**src/rtl/dsp_sram_responder.sv**
```systemverilog
// dsp_sram_responder: load/store front end for a single-port synchronous SRAM.
// Stores are posted into a small FIFO write buffer and drained to the SRAM
// when it is free. Loads are forwarded from the buffer when they hit, and
// otherwise read from the SRAM with a two-cycle latency.
module dsp_sram_responder #(
   parameter int DATA_W   = 16,
   parameter int ADDR_W   = 15,
   parameter int WB_DEPTH = 4
) (
   input  logic              clk,
   input  logic              rst_n,
   input  logic              wr_en,
   input  logic [ADDR_W-1:0] wr_addr,
   input  logic [DATA_W-1:0] wr_data,
   output logic              wr_stall,
   input  logic              rd_en,
   input  logic [ADDR_W-1:0] rd_addr,
   output logic              rd_stall,
   output logic [DATA_W-1:0] rd_data,
   output logic              rd_valid,
   output logic              sram_ce_n,
   output logic              sram_we_n,
   output logic [ADDR_W-1:0] sram_addr,
   output logic [DATA_W-1:0] sram_wdata,
   input  logic [DATA_W-1:0] sram_rdata
);

   localparam int PTR_W = $clog2(WB_DEPTH);
   localparam int CNT_W = $clog2(WB_DEPTH) + 1;
   localparam logic [CNT_W-1:0] FULL = CNT_W'(WB_DEPTH);

   typedef enum logic [1:0] {IDLE, RD_WAIT, DRAIN, DRAIN_FORCE} state_t;

   state_t            state, state_n;
   logic [ADDR_W-1:0] wb_addr [WB_DEPTH];
   logic [DATA_W-1:0] wb_data [WB_DEPTH];
   logic [PTR_W-1:0]  wr_ptr, rd_ptr;
   logic [CNT_W-1:0]  count, count_n;
   logic              push, pop, rd_accept, sram_rd, sram_wr;
   logic              fwd_hit;
   logic [DATA_W-1:0] fwd_data;
   logic [ADDR_W-1:0] addr_hold;
   logic [DATA_W-1:0] wdata_hold;

   assign wr_stall  = (count == FULL);
   assign rd_stall  = (state == DRAIN_FORCE) || (state == RD_WAIT);
   assign rd_accept = rd_en && !rd_stall;
   assign push      = wr_en && !wr_stall;

   // Search the buffer oldest to youngest so the youngest match wins; the
   // entry being drained this cycle is still counted and so still forwards.
   always_comb begin
      fwd_hit  = 1'b0;
      fwd_data = '0;
      for (int i = 0; i < WB_DEPTH; i++) begin
         if ((CNT_W'(i) < count) && (wb_addr[rd_ptr + PTR_W'(i)] == rd_addr)) begin
            fwd_hit  = 1'b1;
            fwd_data = wb_data[rd_ptr + PTR_W'(i)];
         end
      end
   end

   // Per-cycle SRAM arbitration and next state: forced drain, then read, then drain.
   always_comb begin
      sram_rd = 1'b0;
      sram_wr = 1'b0;
      case (state)
         RD_WAIT:     ;
         DRAIN_FORCE: sram_wr = 1'b1;
         default: begin
            if (rd_accept && !fwd_hit) sram_rd = 1'b1;
            else if (count != '0)      sram_wr = 1'b1;
         end
      endcase
      // No SRAM strobe may escape while reset is held.
      if (!rst_n) begin
         sram_rd = 1'b0;
         sram_wr = 1'b0;
      end
      pop     = sram_wr;
      count_n = count + CNT_W'(push) - CNT_W'(pop);
      if (sram_rd)              state_n = RD_WAIT;
      else if (count_n == FULL) state_n = DRAIN_FORCE;
      else if (count_n != '0)   state_n = DRAIN;
      else                      state_n = IDLE;
   end

   assign sram_ce_n  = !(sram_rd || sram_wr);
   assign sram_we_n  = !sram_wr;
   assign sram_addr  = sram_rd ? rd_addr : (sram_wr ? wb_addr[rd_ptr] : addr_hold);
   assign sram_wdata = sram_wr ? wb_data[rd_ptr] : wdata_hold;

   // Control state: FSM, occupancy, pointers and the held SRAM bus values.
   always_ff @(posedge clk or negedge rst_n) begin
      if (!rst_n) begin
         state      <= IDLE;
         count      <= '0;
         wr_ptr     <= '0;
         rd_ptr     <= '0;
         addr_hold  <= '0;
         wdata_hold <= '0;
      end else begin
         state      <= state_n;
         count      <= count_n;
         addr_hold  <= sram_addr;
         wdata_hold <= sram_wdata;
         if (push) wr_ptr <= wr_ptr + PTR_W'(1);
         if (pop)  rd_ptr <= rd_ptr + PTR_W'(1);
      end
   end

   // Buffer storage; validity is tracked by count, so the contents need no reset.
   always_ff @(posedge clk) begin
      if (push) begin
         wb_addr[wr_ptr] <= wr_addr;
         wb_data[wr_ptr] <= wr_data;
      end
   end

   // Load return: SRAM capture after RD_WAIT or forwarded data; rd_data holds otherwise.
   always_ff @(posedge clk or negedge rst_n) begin
      if (!rst_n) begin
         rd_valid <= 1'b0;
         rd_data  <= '0;
      end else begin
         rd_valid <= 1'b0;
         if (state == RD_WAIT) begin
            rd_data  <= sram_rdata;
            rd_valid <= 1'b1;
         end else if (rd_accept && fwd_hit) begin
            rd_data  <= fwd_data;
            rd_valid <= 1'b1;
         end
      end
   end

endmodule

```
**config.mk**
```make
export PLATFORM = asap7
export DESIGN_NAME = dsp_sram_responder
export DESIGN_NICKNAME = d
export VERILOG_FILES = /design/src/rtl/dsp_sram_responder.sv
export SDC_FILE = /design/constraint.sdc
export NUM_CORES = 1
export LEC_CHECK = 0
export ABC_AREA = 1
export BUFFER_PORTS_ARGS = -buffer_cell BUFx2_ASAP7_75t_R
export CAP_MARGIN = 30
export CORE_UTILIZATION = 32
export CORNER = BC
export CTS_CLUSTER_DIAMETER = 50
export DETAILED_ROUTE_END_ITERATION = 10
export PLACE_DENSITY = 0.57
export SLEW_MARGIN = 20
export SYNTH_ARGS = -nofsm -noshare
export SYNTH_HDL_FRONTEND = slang
export SYNTH_SLANG_ARGS = --single-unit
```
**constraint.sdc**
```tcl
# times in ps, capacitances in fF
create_clock -name clk -period 500 [get_ports clk]
set_input_delay 100 -clock clk [delete_from_list [all_inputs] [get_ports clk]]
set_output_delay 100 -clock clk [all_outputs]
set_load 1 [all_outputs]
```
==> flow_results.xml, run 1 <==
<?xml version="1.0" encoding="UTF-8"?>
<metrics>
  <group name="run_status">
    <metric name="status" unit="">complete, but fails checks</metric>
    <metric name="failed_checks" unit="">negative setup slack</metric>
  </group>
  <group name="pwr">
    <metric name="switching_share" unit="">0.508</metric>
    <metric name="internal_power" unit="mW">3.71</metric>
    <metric name="vdd_ir_drop_max" unit="uV">6790</metric>
    <metric name="powerDensity" unit="nW/um^2">26100</metric>
    <metric name="leakage" unit="nW">175</metric>
    <metric name="sequentialPowerShare" unit="">0.170</metric>
    <metric name="power.share.combinational" unit="">0.748</metric>
    <metric name="net-switching-power" unit="mW">3.83</metric>
    <metric name="power.clock.fraction" unit="">0.082</metric>
  </group>
  <group name="synth">
    <metric name="postSynth.asyncResetShare" unit="">0.315</metric>
    <metric name="yosys_register_bits" unit="">181</metric>
    <metric name="synth.distinct_cells" unit="">36</metric>
    <metric name="yosysWarnings" unit="">1</metric>
    <metric name="ys.flop_type" unit="">DFFHQNx1</metric>
    <metric name="syn-cell-area" unit="um^2">251</metric>
    <metric name="ys_seq_area_frac" unit="">0.230</metric>
    <metric name="netlist_instances" unit="">2258</metric>
    <metric name="synth.avg_cell_area" unit="um^2">0.111</metric>
  </group>
  <group name="grt">
    <metric name="first_pass_grt_wire_length" unit="mm">10.5</metric>
    <metric name="grt_util_all_layers" unit="">0.0963</metric>
    <metric name="vias_in_the_first_global_route" unit="">17500</metric>
    <metric name="grt_max_degree" unit="">85</metric>
    <metric name="grt-ovfl-total" unit="">0</metric>
  </group>
  <group name="timing">
    <metric name="final.period_utilization" unit="">1.01</metric>
    <metric name="period_minus_slack" unit="ps">507</metric>
    <metric name="finalHoldViolCount" unit="">0</metric>
    <metric name="worst_slew_margin_rel" unit="">0.276</metric>
    <metric name="setup_ws" unit="ps">-6.61</metric>
    <metric name="final.setup_skew" unit="ps">7.93</metric>
    <metric name="worstMarginPinSlew" unit="ps">232</metric>
    <metric name="final_hold_slack" unit="ps">39.5</metric>
    <metric name="finalSetupTns" unit="ps">-84.6</metric>
    <metric name="timing_max_transition_violations_final" unit="">0</metric>
    <metric name="achievable-frequency" unit="GHz">1.97</metric>
    <metric name="finalSetupViolations" unit="">20</metric>
    <metric name="rsz_0062_raised_after_global_routing" unit="">true</metric>
  </group>
  <group name="critical_path">
    <metric name="regToRegEndpoint" unit="">state[1]</metric>
    <metric name="worstSetupStartpointType" unit="">register</metric>
    <metric name="crit_arrival" unit="ps">407</metric>
    <metric name="timing.reg2reg.setup_slack" unit="ps">60</metric>
    <metric name="r2r.worst_path.cells" unit="">21</metric>
    <metric name="cp-end-kind" unit="">output pin</metric>
    <metric name="worstReg2RegStart" unit="">rd_ptr[0]</metric>
    <metric name="critical_path.max_fanout" unit="">8</metric>
    <metric name="required" unit="ps">400</metric>
    <metric name="worst-setup-path-type" unit="">reg -&gt; out</metric>
  </group>
  <group name="clock_network">
    <metric name="clk_transition_reported_paths" unit="ps">12</metric>
    <metric name="h_tree_level_count" unit="">4</metric>
    <metric name="ctsRootBufferMaster" unit="">BUFx8</metric>
    <metric name="cts_tree" unit="">built</metric>
    <metric name="cts_inserted_buffers" unit="">17</metric>
    <metric name="insertion_delay" unit="ps">66</metric>
    <metric name="cts-root-to-sink-buffers" unit="">2</metric>
    <metric name="clock_sinks" unit="">181</metric>
  </group>
  <group name="cells_and_area">
    <metric name="layout-drive-gt1-share" unit="">0.235</metric>
    <metric name="n_fill_cell" unit="">3847</metric>
    <metric name="final_cell_count_no_fill" unit="">2731</metric>
    <metric name="n_antenna_cell" unit="">0</metric>
    <metric name="postLayoutCoreUtil" unit="">0.373</metric>
    <metric name="area_growth" unit="%">15.4</metric>
    <metric name="finish.net_count" unit="">2527</metric>
    <metric name="finish.instance_area" unit="um^2">289</metric>
  </group>
  <group name="placement">
    <metric name="placed_cells" unit="">2615</metric>
    <metric name="post_dp_cell_area" unit="um^2">265</metric>
    <metric name="port_buffers" unit="">117</metric>
    <metric name="gp_congestion" unit="">0.637</metric>
    <metric name="dp_hpwl" unit="mm">5.53</metric>
  </group>
  <group name="route">
    <metric name="wl_per_cell" unit="um">2.64</metric>
    <metric name="detailroute.via_count" unit="">20100</metric>
    <metric name="detail_route.iter0.violations" unit="">350</metric>
    <metric name="vias_per_cell" unit="">7.34</metric>
    <metric name="detail_route.drc_violations" unit="">0</metric>
    <metric name="wl" unit="mm">7.22</metric>
    <metric name="drt_pass1_iterations" unit="">4</metric>
    <metric name="antenna_violating_nets_post_route" unit="">0</metric>
  </group>
  <group name="floorplan">
    <metric name="ioPinCount" unit="">118</metric>
    <metric name="fp.coreArea" unit="um^2">776</metric>
    <metric name="die-height" unit="um">30.0</metric>
    <metric name="initial_utilization" unit="">0.323</metric>
    <metric name="std_cell_rows" unit="">103</metric>
    <metric name="floorplan.die.width" unit="um">30.0</metric>
    <metric name="floorplan.die_area" unit="um^2">900</metric>
  </group>
  <group name="flow_run">
    <metric name="maxCapViolations" unit="">0</metric>
  </group>
  <group name="min_path">
    <metric name="holdPathStages" unit="">1</metric>
    <metric name="min_path_type" unit="">reg -&gt; reg</metric>
    <metric name="timing.hold.worst.start" unit="">rd_data[11]</metric>
    <metric name="worst_min_delay_path_endpoint" unit="">rd_data[11]</metric>
  </group>
</metrics>
[routing by layer]
metal  share of wire  track usage  vias up  wire length (um)
M7                 0            0        -                 0
M6                 0            0        0                 0
M5             0.025       0.0210        2               179
M4             0.099       0.0241      123               715
M3              0.46        0.180     1146              3300
M2              0.42        0.246    11100              3030
M1                 -            -     7656                 -
[critical path: stages (launching register included)]
cell and delay [ps]:
DFFASRHQNx1 42, BUFx6f 20, BUFx12f 18, BUFx12f 20
NAND2x1 13, OAI21x1 16, NAND2x1 17, AND3x1 23
NOR2x1 11, NAND2x1 14, NOR2x1 10, NAND2x1 12
OAI21x1 12, NOR2x1 10, AOI21x1 21, BUFx3 26
NOR2x1 8, AO221x1 21, BUFx3 14
[cells in the final DEF (no fill, tap or decap), types with 21 or more instances in the layout]
master,netlist,final
NAND2x1,465,429
NOR2x1,372,343
AOI21x1,211,211
AO21x1,208,208
OAI21x1,180,180
INVx1,178,178
DFFHQNx1,124,124
BUFx3,31,112
AND2x2,95,95
BUFx2,93,92
OA21x2,84,84
DFFASRHQNx1,57,57
TIEHIx1,1,57
NAND2x2,2,38
AND3x1,35,35
NOR2x2,1,30
OAI22x1,28,28
BUFx6f,12,27
XOR2x2,24,24
BUFx12f,1,21
[cells in the mapped netlist, types with 3 or more instances]
master         n  area [um^2]
AO221x1       15         2.19
INVx1        178         7.79
NOR3x1         6        0.962
OAI21x1      180         21.0
AND2x2        95         8.31
INVx2          3        0.175
DFFHQNx1     124         36.2
XOR2x2        24         3.85
OAI22x1       28         4.08
BUFx6f        12         1.75
OA21x2        84         8.57
BUFx3         31         2.71
NOR2x1       372         32.5
NAND3x1       16         2.57
AOI21x1      211         24.6
AND3x1        35         3.06
AO21x1       208         18.2
BUFx2         93         6.78
DFFASRHQNx1   57         21.6
NAND2x1      465         40.7
[worst max-delay path by stage]
stage                    start       endpoint  slack (ps)  depth (start not counted)
detailed placement   rd_ptr[0]   sram_addr[6]          23                         18
global route         rd_ptr[0]  sram_addr[13]         -22                         19
CTS                  rd_ptr[0]  sram_addr[11]          -1                         18
finish               rd_ptr[0]   sram_addr[7]          -7                         18
floorplan           rd_addr[8]  sram_addr[11]          43                         14
global placement     rd_ptr[0]   sram_addr[9]          28                         18
[registers in the layout (all words and copies together), names as in the netlist]
signal and cells:
addr_hold 15, count 3, rd_data 16, rd_ptr 2, rd_valid 1, state 2
wb_addr 60, wb_data 64, wdata_hold 16, wr_ptr 2
[stage by stage]
stage / power, mW / worst slack (ps)
floorplan: 5.64 / 43.4
global placement: 6.22 / 27.7
detailed placement: 6.26 / 22.9
CTS: 7.37 / -1.40
global route: 7.80 / -22.1
finish: 7.54 / -6.61
[final cells by class]
type                            instances  area (um^2)  area share
Timing Repair Buffer                  267         28.7      0.0991
Multi-Input combinational cell       1753          177       0.611
Inverter                              182         8.16      0.0282
Tie cell                               57         2.49     0.00862
Sequential cell                       181         57.8       0.200
Timing Repair inverter                  1       0.0729    0.000252
Tap cell                              258         7.52      0.0260
Clock buffer                           19         5.61      0.0194
Clock inverter                         13         2.20     0.00761
[power groups by stage]
stage               combinational [mW]  clock [mW]  sequential (mW)
floorplan                         4.42           0             1.22
global placement                  4.95           0             1.27
detailed placement                4.99           0             1.27
CTS                               5.47       0.628             1.27
global route                      5.86       0.645             1.30
finish                            5.64       0.619             1.28
[cell families after synthesis]
kind of cell	Yosys count	synth area share
xor gates and xnor gates	27	0.0173
DFF	181	0.230
AOI/OAI and AO/OA	730	0.316
other	1	0.000174
adders and majority gates	1	0.000814
buffers and inverters	323	0.0798
and+or+nand+nor	995	0.355
[repair_timing]
item / in CTS / in global routing
hold buffers: 0 / 0
setup buffers: 39 / 24
setup endpoints to repair: 33 / 33
pin swaps: 64 / 80
gates cloned: 20 / 1
gates resized for setup: 134 / 49
(Power assumes the default switching activity.)
==> run 2: changes to the inputs <==
clock period = 477 ps   (was 500 ps; I/O delays follow)
==> run 2 against run 1 <==
Global-route usage is 0.19 points lower; sequential cell count unchanged; register-to-register slack worse by 45 ps; critical path depth down 1; non-clock buffer count grew 12; combinational power increased by 6.0%; clock power is 10% higher; largest power group unchanged; the run still ends with negative setup slack unresolved; sequential share of layout area down 0.12 points; first-iteration DRC count down 23%.
==> flow_results.xml, run 2 (synthesized netlist as in run 1, its figures left out) <==
<?xml version="1.0" encoding="UTF-8"?>
<metrics>
  <group name="pwr">
    <metric name="vdd_ir_drop_max" unit="uV">7950</metric>
    <metric name="leakage" unit="nW">177</metric>
    <metric name="powerDensity" unit="nW/um^2">27400</metric>
  </group>
  <group name="clock_network">
    <metric name="insertion_delay" unit="ps">67</metric>
    <metric name="clock_sinks" unit="">181</metric>
    <metric name="cts_inserted_buffers" unit="">17</metric>
    <metric name="cts-root-to-sink-buffers" unit="">2</metric>
    <metric name="clk_transition_reported_paths" unit="ps">14</metric>
    <metric name="ctsRootBufferMaster" unit="">BUFx8</metric>
    <metric name="cts_tree" unit="">built</metric>
    <metric name="h_tree_level_count" unit="">4</metric>
  </group>
  <group name="route">
    <metric name="detailroute.via_count" unit="">20000</metric>
    <metric name="wl_per_cell" unit="um">2.63</metric>
    <metric name="route.layer.m2.wl" unit="mm">2.98</metric>
    <metric name="detail_route.drc_violations" unit="">0</metric>
    <metric name="vias_per_cell" unit="">7.30</metric>
    <metric name="antenna_violating_nets_post_route" unit="">0</metric>
    <metric name="m3_wirelength" unit="mm">3.46</metric>
    <metric name="m4_wirelength" unit="um">616</metric>
    <metric name="wl" unit="mm">7.21</metric>
    <metric name="detail_route.iter0.violations" unit="">269</metric>
    <metric name="drt_pass1_iterations" unit="">5</metric>
  </group>
  <group name="cells_and_area">
    <metric name="n_fill_cell" unit="">3892</metric>
    <metric name="finish.net_count" unit="">2538</metric>
    <metric name="n_antenna_cell" unit="">0</metric>
    <metric name="largest_registers" unit="">wb_data x64, wb_addr x60</metric>
    <metric name="final_common_cell" unit="">NAND2x1</metric>
    <metric name="finish.instance_area" unit="um^2">291</metric>
    <metric name="postLayoutCoreUtil" unit="">0.375</metric>
    <metric name="layout-drive-gt1-share" unit="">0.231</metric>
    <metric name="regMostFlops" unit="">wb_data</metric>
    <metric name="layout.cells.most_common_list" unit="">NAND2x1, NOR2x1, AOI21x1</metric>
    <metric name="area_growth" unit="%">16.1</metric>
    <metric name="largest_register_ffs" unit="">64</metric>
    <metric name="final_cell_count_no_fill" unit="">2742</metric>
  </group>
  <group name="timing">
    <metric name="period_minus_slack" unit="ps">512</metric>
    <metric name="finalHoldViolCount" unit="">0</metric>
    <metric name="finalSetupViolations" unit="">33</metric>
    <metric name="achievable-frequency" unit="GHz">1.95</metric>
    <metric name="timing_max_transition_violations_final" unit="">0</metric>
    <metric name="worstMarginPinSlew" unit="ps">191</metric>
    <metric name="worst_slew_margin_rel" unit="">0.402</metric>
    <metric name="final.setup_skew" unit="ps">8.96</metric>
    <metric name="rsz_0062_raised_after_global_routing" unit="">true</metric>
    <metric name="setup_ws" unit="ps">-35.2</metric>
    <metric name="final.period_utilization" unit="">1.07</metric>
    <metric name="finalSetupTns" unit="ps">-958</metric>
  </group>
  <group name="critical_path">
    <metric name="worst-setup-path-type" unit="">reg -&gt; out</metric>
    <metric name="cpMostUsedCell" unit="">NOR2x1</metric>
    <metric name="crit_arrival" unit="ps">417</metric>
    <metric name="critical_path.max_fanout" unit="">36</metric>
    <metric name="slowest_delay" unit="ps">43</metric>
    <metric name="path_delay_family" unit="">simple AND/OR/NAND/NOR gates</metric>
    <metric name="timing.reg2reg.setup_slack" unit="ps">15</metric>
    <metric name="worstReg2RegStart" unit="">rd_ptr[0]</metric>
    <metric name="worstSetupStartpointType" unit="">register</metric>
    <metric name="critical_path.n_buffers_inverters" unit="">6</metric>
    <metric name="crit_slowest_cell" unit="">DFFASRHQNx1</metric>
    <metric name="regToRegEndpoint" unit="">state[1]</metric>
    <metric name="r2r.worst_path.cells" unit="">22</metric>
    <metric name="crit_chain" unit="">BUFx6f -&gt; BUFx6f -&gt; AOI21x1 -&gt; BUFx3 -&gt; NOR3x1 -&gt; NOR2x1 -&gt; NAND2x1 -&gt; NOR2x1 -&gt; NAND2x1 -&gt; NOR2x1 -&gt; NOR2x1 -&gt; NAND3x2 -&gt; NOR2x2 -&gt; INVx5 -&gt; BUFx6f -&gt; AO221x1 -&gt; BUFx2</metric>
    <metric name="cp-end-kind" unit="">output pin</metric>
    <metric name="required" unit="ps">382</metric>
  </group>
  <group name="min_path">
    <metric name="worst_min_delay_path_endpoint" unit="">rd_data[4]</metric>
    <metric name="timing.hold.worst.start" unit="">sram_rdata[4]</metric>
    <metric name="holdPathStages" unit="">3</metric>
    <metric name="min_path_type" unit="">in -&gt; reg</metric>
  </group>
  <group name="grt">
    <metric name="grt_max_degree" unit="">73</metric>
    <metric name="grt_util_all_layers" unit="">0.0944</metric>
    <metric name="globalRoutem2Util" unit="">0.231</metric>
    <metric name="m4_usage" unit="">0.0229</metric>
    <metric name="grt-ovfl-total" unit="">0</metric>
    <metric name="grt_util_m3" unit="">0.186</metric>
    <metric name="vias_in_the_first_global_route" unit="">17400</metric>
    <metric name="busiest_layer" unit="">M2</metric>
    <metric name="first_pass_grt_wire_length" unit="mm">10.3</metric>
  </group>
  <group name="floorplan">
    <metric name="initial_utilization" unit="">0.323</metric>
    <metric name="std_cell_rows" unit="">103</metric>
    <metric name="fp.coreArea" unit="um^2">776</metric>
    <metric name="floorplan.die_area" unit="um^2">900</metric>
    <metric name="ioPinCount" unit="">118</metric>
    <metric name="floorplan.die.width" unit="um">30.0</metric>
    <metric name="die-height" unit="um">30.0</metric>
  </group>
  <group name="run_status">
    <metric name="failed_checks" unit="">negative setup slack</metric>
    <metric name="status" unit="">complete, but fails checks</metric>
  </group>
  <group name="placement">
    <metric name="post_dp_cell_area" unit="um^2">266</metric>
    <metric name="dp_hpwl" unit="mm">5.47</metric>
    <metric name="placed_cells" unit="">2625</metric>
    <metric name="gp_congestion" unit="">0.612</metric>
    <metric name="post-place-ws" unit="ps">9.75</metric>
    <metric name="port_buffers" unit="">117</metric>
  </group>
  <group name="flow_run">
    <metric name="maxCapViolations" unit="">0</metric>
  </group>
</metrics>
-- run 2: cell count changes in the layout (fill, tap and decap cells not counted), moves of 3 or more --
cell and delta:
BUFx12f +3, BUFx2 +3, BUFx3 -7, BUFx4f +4, BUFx6f +13, CKINVDCx5p33 +4
NAND2x1 +9, NAND2x2 -9, NOR2x1 +9, NOR2x2 -9
-- run 2: final cells by class --
type                    count  area [um^2]  area share
repair buffers            279         30.7       0.105
well taps                 258         7.52      0.0258
clock inverters            11         2.38     0.00817
multi-input cells        1753          176       0.603
inverters                 182         8.35      0.0287
flip-flops and latches    181         57.8       0.198
clock buffers              21         6.23      0.0214
tie cells                  57         2.49     0.00857
-- run 2: power breakdown --
part | switching (mW) | total (mW) | internal [mW]
Sequential | 0.266 | 1.32 | 1.05
Combinational | 3.47 | 5.98 | 2.52
Clock | 0.285 | 0.681 | 0.396
-- run 2: repair_timing --
item,CTS,global route
hold buffers,0,0
endpoints found under the setup margin,33,34
resized for setup,120,63
gates cloned,8,8
setup buffers,35,34
pin swaps,49,54
-- run 2: how the worst max path moves through the flow --
stage	from	endpoint	slack (ps)	cells past startpoint
global route	rd_ptr[0]	sram_addr[8]	-46	18
detailed placement	rd_ptr[1]	sram_addr[5]	10	16
global placement	rd_ptr[1]	sram_addr[9]	11	16
floorplan	rd_addr[8]	sram_addr[11]	30	14
finish	rd_ptr[1]	sram_addr[12]	-35	17
CTS	rd_ptr[0]	sram_addr[5]	-21	19
-- run 2: worst register-to-register path: stages (launching register included) --
cell         delay [ps]
DFFASRHQNx1          43
BUFx6f               21
BUFx12f              22
NAND2x1              38
OAI21x1              19
NAND2x2              15
AOI21x1               9
NOR2x1               17
BUFx3                18
NAND3x1               7
NOR2x1                9
NAND2x1               9
OAI21x1              13
NOR2x1               12
AOI21x1              23
BUFx6f               24
BUFx3                19
NAND2x2              12
AOI21x1              20
FAx1                 55
INVx1                20
AOI21x1              11
AOI21x1               9
-- run 2: metal layers --
layer,vias up,part of all wire
M7,-,0
M6,0,0
M5,0,0.021
M4,106,0.085
M3,1000,0.48
M2,11200,0.41
M1,7678,-
-- run 2: per-stage QoR --
stage | power (mW) | hold WS, ps
final | 7.98 | 39.2
after global routing | 8.24 | 39.0
after global placement | 6.56 | 39.1
after floorplan | 5.91 | 37.8
after CTS | 7.72 | 34.8
after detailed placement | 6.61 | 38.9
==> run 3: changes to the inputs <==
clock period = 600 ps   (was 477 ps; I/O delays follow)
==> run 3 against run 2 <==
The run now ends clean; cell count shrank 3.4%; cell area shrank 5.0%; sequential share of layout area is 1.0 points higher; clock skew is 4.2 ps higher; register-to-register slack gained 82 ps; first-iteration DRC count fell by 24%; clock power fell by 23%; sequential power fell by 20%; utilization is 1.9 points lower; critical path type unchanged.
==> flow_results.xml, run 3 (synthesized netlist as in run 1, its figures left out) <==
<?xml version="1.0" encoding="UTF-8"?>
<metrics>
  <group name="run_status">
    <metric name="status" unit="">completed</metric>
  </group>
  <group name="pwr">
    <metric name="sequentialPowerShare" unit="">0.179</metric>
    <metric name="power.clock.fraction" unit="">0.089</metric>
    <metric name="internal_power" unit="mW">2.84</metric>
    <metric name="leakage" unit="nW">163</metric>
    <metric name="vdd_ir_drop_max" unit="uV">4790</metric>
    <metric name="switching_share" unit="">0.519</metric>
    <metric name="power.share.combinational" unit="">0.732</metric>
    <metric name="net-switching-power" unit="mW">3.06</metric>
    <metric name="powerDensity" unit="nW/um^2">21300</metric>
  </group>
  <group name="route">
    <metric name="detailroute.via_count" unit="">19600</metric>
    <metric name="vias_per_cell" unit="">7.39</metric>
    <metric name="detail_route.iter0.violations" unit="">204</metric>
    <metric name="antenna_violating_nets_post_route" unit="">0</metric>
    <metric name="wl" unit="mm">6.90</metric>
    <metric name="detail_route.drc_violations" unit="">0</metric>
    <metric name="wl_per_cell" unit="um">2.60</metric>
    <metric name="drt_pass1_iterations" unit="">4</metric>
  </group>
  <group name="grt">
    <metric name="first_pass_grt_wire_length" unit="mm">9.92</metric>
    <metric name="vias_in_the_first_global_route" unit="">17000</metric>
    <metric name="grt_max_degree" unit="">110</metric>
    <metric name="grt_util_all_layers" unit="">0.0902</metric>
    <metric name="grt-ovfl-total" unit="">0</metric>
  </group>
  <group name="placement">
    <metric name="placed_cells" unit="">2587</metric>
    <metric name="gp_congestion" unit="">0.611</metric>
    <metric name="dp_hpwl" unit="mm">5.30</metric>
    <metric name="post-place-ws" unit="ps">51.6</metric>
    <metric name="port_buffers" unit="">117</metric>
  </group>
  <group name="flow_run">
    <metric name="maxCapViolations" unit="">0</metric>
  </group>
  <group name="floorplan">
    <metric name="die-height" unit="um">30.0</metric>
    <metric name="floorplan.die_area" unit="um^2">900</metric>
    <metric name="std_cell_rows" unit="">103</metric>
    <metric name="floorplan.die.width" unit="um">30.0</metric>
    <metric name="ioPinCount" unit="">118</metric>
    <metric name="fp.coreArea" unit="um^2">776</metric>
    <metric name="initial_utilization" unit="">0.323</metric>
  </group>
  <group name="cells_and_area">
    <metric name="layout.area.seq" unit="um^2">57.8</metric>
    <metric name="layout-drive-gt1-share" unit="">0.204</metric>
    <metric name="layout.cells.most_common_list" unit="">NAND2x1, NOR2x1, AOI21x1</metric>
    <metric name="area_growth" unit="%">10.3</metric>
    <metric name="final_common_cell" unit="">NAND2x1</metric>
    <metric name="n_antenna_cell" unit="">0</metric>
    <metric name="footprint_of_the_multi_input_gates" unit="um^2">176</metric>
    <metric name="largest_registers" unit="">wb_data x64, wb_addr x60</metric>
    <metric name="regMostFlops" unit="">wb_data</metric>
    <metric name="n_fill_cell" unit="">3803</metric>
    <metric name="finish.net_count" unit="">2447</metric>
    <metric name="largest_register_ffs" unit="">64</metric>
    <metric name="final_cell_count_no_fill" unit="">2650</metric>
  </group>
  <group name="critical_path">
    <metric name="cp-end-kind" unit="">output pin</metric>
    <metric name="worst-setup-path-type" unit="">reg -&gt; out</metric>
    <metric name="crit_arrival" unit="ps">471</metric>
    <metric name="critical_path.n_buffers_inverters" unit="">3</metric>
    <metric name="timing.reg2reg.setup_slack" unit="ps">97</metric>
    <metric name="cpMostUsedCell" unit="">NOR2x1</metric>
    <metric name="critical_path.max_fanout" unit="">58</metric>
    <metric name="required" unit="ps">480</metric>
    <metric name="regToRegEndpoint" unit="">state[1]</metric>
    <metric name="worstReg2RegStart" unit="">rd_ptr[1]</metric>
    <metric name="slowest_delay" unit="ps">61</metric>
    <metric name="worstSetupStartpointType" unit="">register</metric>
    <metric name="crit_chain" unit="">BUFx6f -&gt; AOI21x1 -&gt; NOR2x1 -&gt; XOR2x2 -&gt; NOR2x1 -&gt; NAND2x1 -&gt; NOR2x1 -&gt; NAND2x1 -&gt; OAI21x1 -&gt; NOR2x1 -&gt; AOI21x1 -&gt; BUFx10 -&gt; NOR2x2 -&gt; AO221x1 -&gt; BUFx3</metric>
    <metric name="path_delay_family" unit="">simple AND/OR/NAND/NOR gates</metric>
    <metric name="crit_slowest_cell" unit="">DFFASRHQNx1</metric>
    <metric name="r2r.worst_path.cells" unit="">18</metric>
  </group>
  <group name="timing">
    <metric name="period_minus_slack" unit="ps">591</metric>
    <metric name="worstMarginPinSlew" unit="ps">204</metric>
    <metric name="worst_slew_margin_rel" unit="">0.363</metric>
    <metric name="setup_ws" unit="ps">8.82</metric>
    <metric name="finalSetupTns" unit="ps">0</metric>
    <metric name="final.period_utilization" unit="">0.985</metric>
    <metric name="finalSetupViolations" unit="">0</metric>
    <metric name="finalHoldViolCount" unit="">0</metric>
    <metric name="achievable-frequency" unit="GHz">1.69</metric>
    <metric name="timing_max_transition_violations_final" unit="">0</metric>
    <metric name="final.setup_skew" unit="ps">13.2</metric>
  </group>
  <group name="clock_network">
    <metric name="ctsHoldBuffers" unit="">0</metric>
    <metric name="clock_sinks" unit="">181</metric>
    <metric name="cts_tree" unit="">built</metric>
    <metric name="h_tree_level_count" unit="">4</metric>
    <metric name="ctsRootBufferMaster" unit="">BUFx8</metric>
    <metric name="clk_transition_reported_paths" unit="ps">12</metric>
    <metric name="insertion_delay" unit="ps">69</metric>
    <metric name="cts_inserted_buffers" unit="">17</metric>
    <metric name="cts-root-to-sink-buffers" unit="">2</metric>
  </group>
  <group name="min_path">
    <metric name="min_path_type" unit="">reg -&gt; reg</metric>
    <metric name="worst_min_delay_path_endpoint" unit="">rd_data[13]</metric>
    <metric name="timing.hold.worst.start" unit="">rd_data[13]</metric>
    <metric name="holdPathStages" unit="">1</metric>
  </group>
</metrics>
[run 3: timing repair]
action / in CTS / in global routing
setup endpoints to repair: 28 / 32
gates resized for setup: 1 / 72
cloned: 0 / 6
pin swaps: 0 / 33
setup buffers: 1 / 26
[run 3: layout make-up]
type,instances,area share
well taps,258,0.0272
clock buffers,21,0.0220
multi-input cells,1753,0.637
inverters,182,0.0293
flip-flops and latches,181,0.209
repair buffers,188,0.0614
clock inverters,10,0.00538
tie cells,57,0.00902
[run 3: worst max path at each step]
stage / start / end / slack (ps) / depth (start not counted)
after CTS: rd_ptr[0] / sram_addr[9] / 6 / 17
after floorplan: rd_addr[8] / sram_addr[11] / 103 / 14
after global routing: rd_ptr[0] / sram_addr[8] / -1 / 19
final: rd_ptr[1] / sram_addr[8] / 9 / 15
after global placement: rd_ptr[0] / sram_addr[8] / 60 / 15
after detailed placement: rd_ptr[0] / sram_addr[5] / 52 / 15
[run 3: through the flow]
step	hold WS (ps)	utilization	power (mW)	instance area, um^2
after floorplan	37.8	-	4.70	253
after global placement	39.1	0.337	5.16	262
after detailed placement	39.1	0.337	5.20	262
after CTS	39.6	0.347	5.73	270
after global routing	40.5	0.356	6.11	277
final	39.5	0.356	5.90	277
[run 3: power groups by stage]
stage	Combinational (mW)	Clock, mW	Sequential (mW)
global placement	4.11	0	1.05
floorplan	3.69	0	1.01
detailed placement	4.14	0	1.06
CTS	4.16	0.533	1.04
global route	4.49	0.547	1.07
finish	4.32	0.527	1.06
[run 3: worst reg2reg max path: stages, from the launching register on]
cell         delay [ps]
DFFASRHQNx1          61
BUFx6f               31
AOI21x1              89
NOR2x1               22
XOR2x2               32
NOR2x1                9
NAND2x1              13
NOR2x1               10
NAND2x1              15
OAI21x1              14
NOR2x1               13
AOI21x1              22
BUFx4f               29
NAND2x2              20
AOI21x1              17
FAx1                 53
INVx1                20
AOI21x1              10
AOI21x1               9
[run 3: per-layer routing]
metal / global-route usage / routed length (um) / share of wire
M7: 0 / 0 / 0
M6: 0 / 0 / 0
M5: 0.0214 / 194 / 0.028
M4: 0.0227 / 634 / 0.092
M3: 0.170 / 3170 / 0.46
M2: 0.227 / 2900 / 0.42
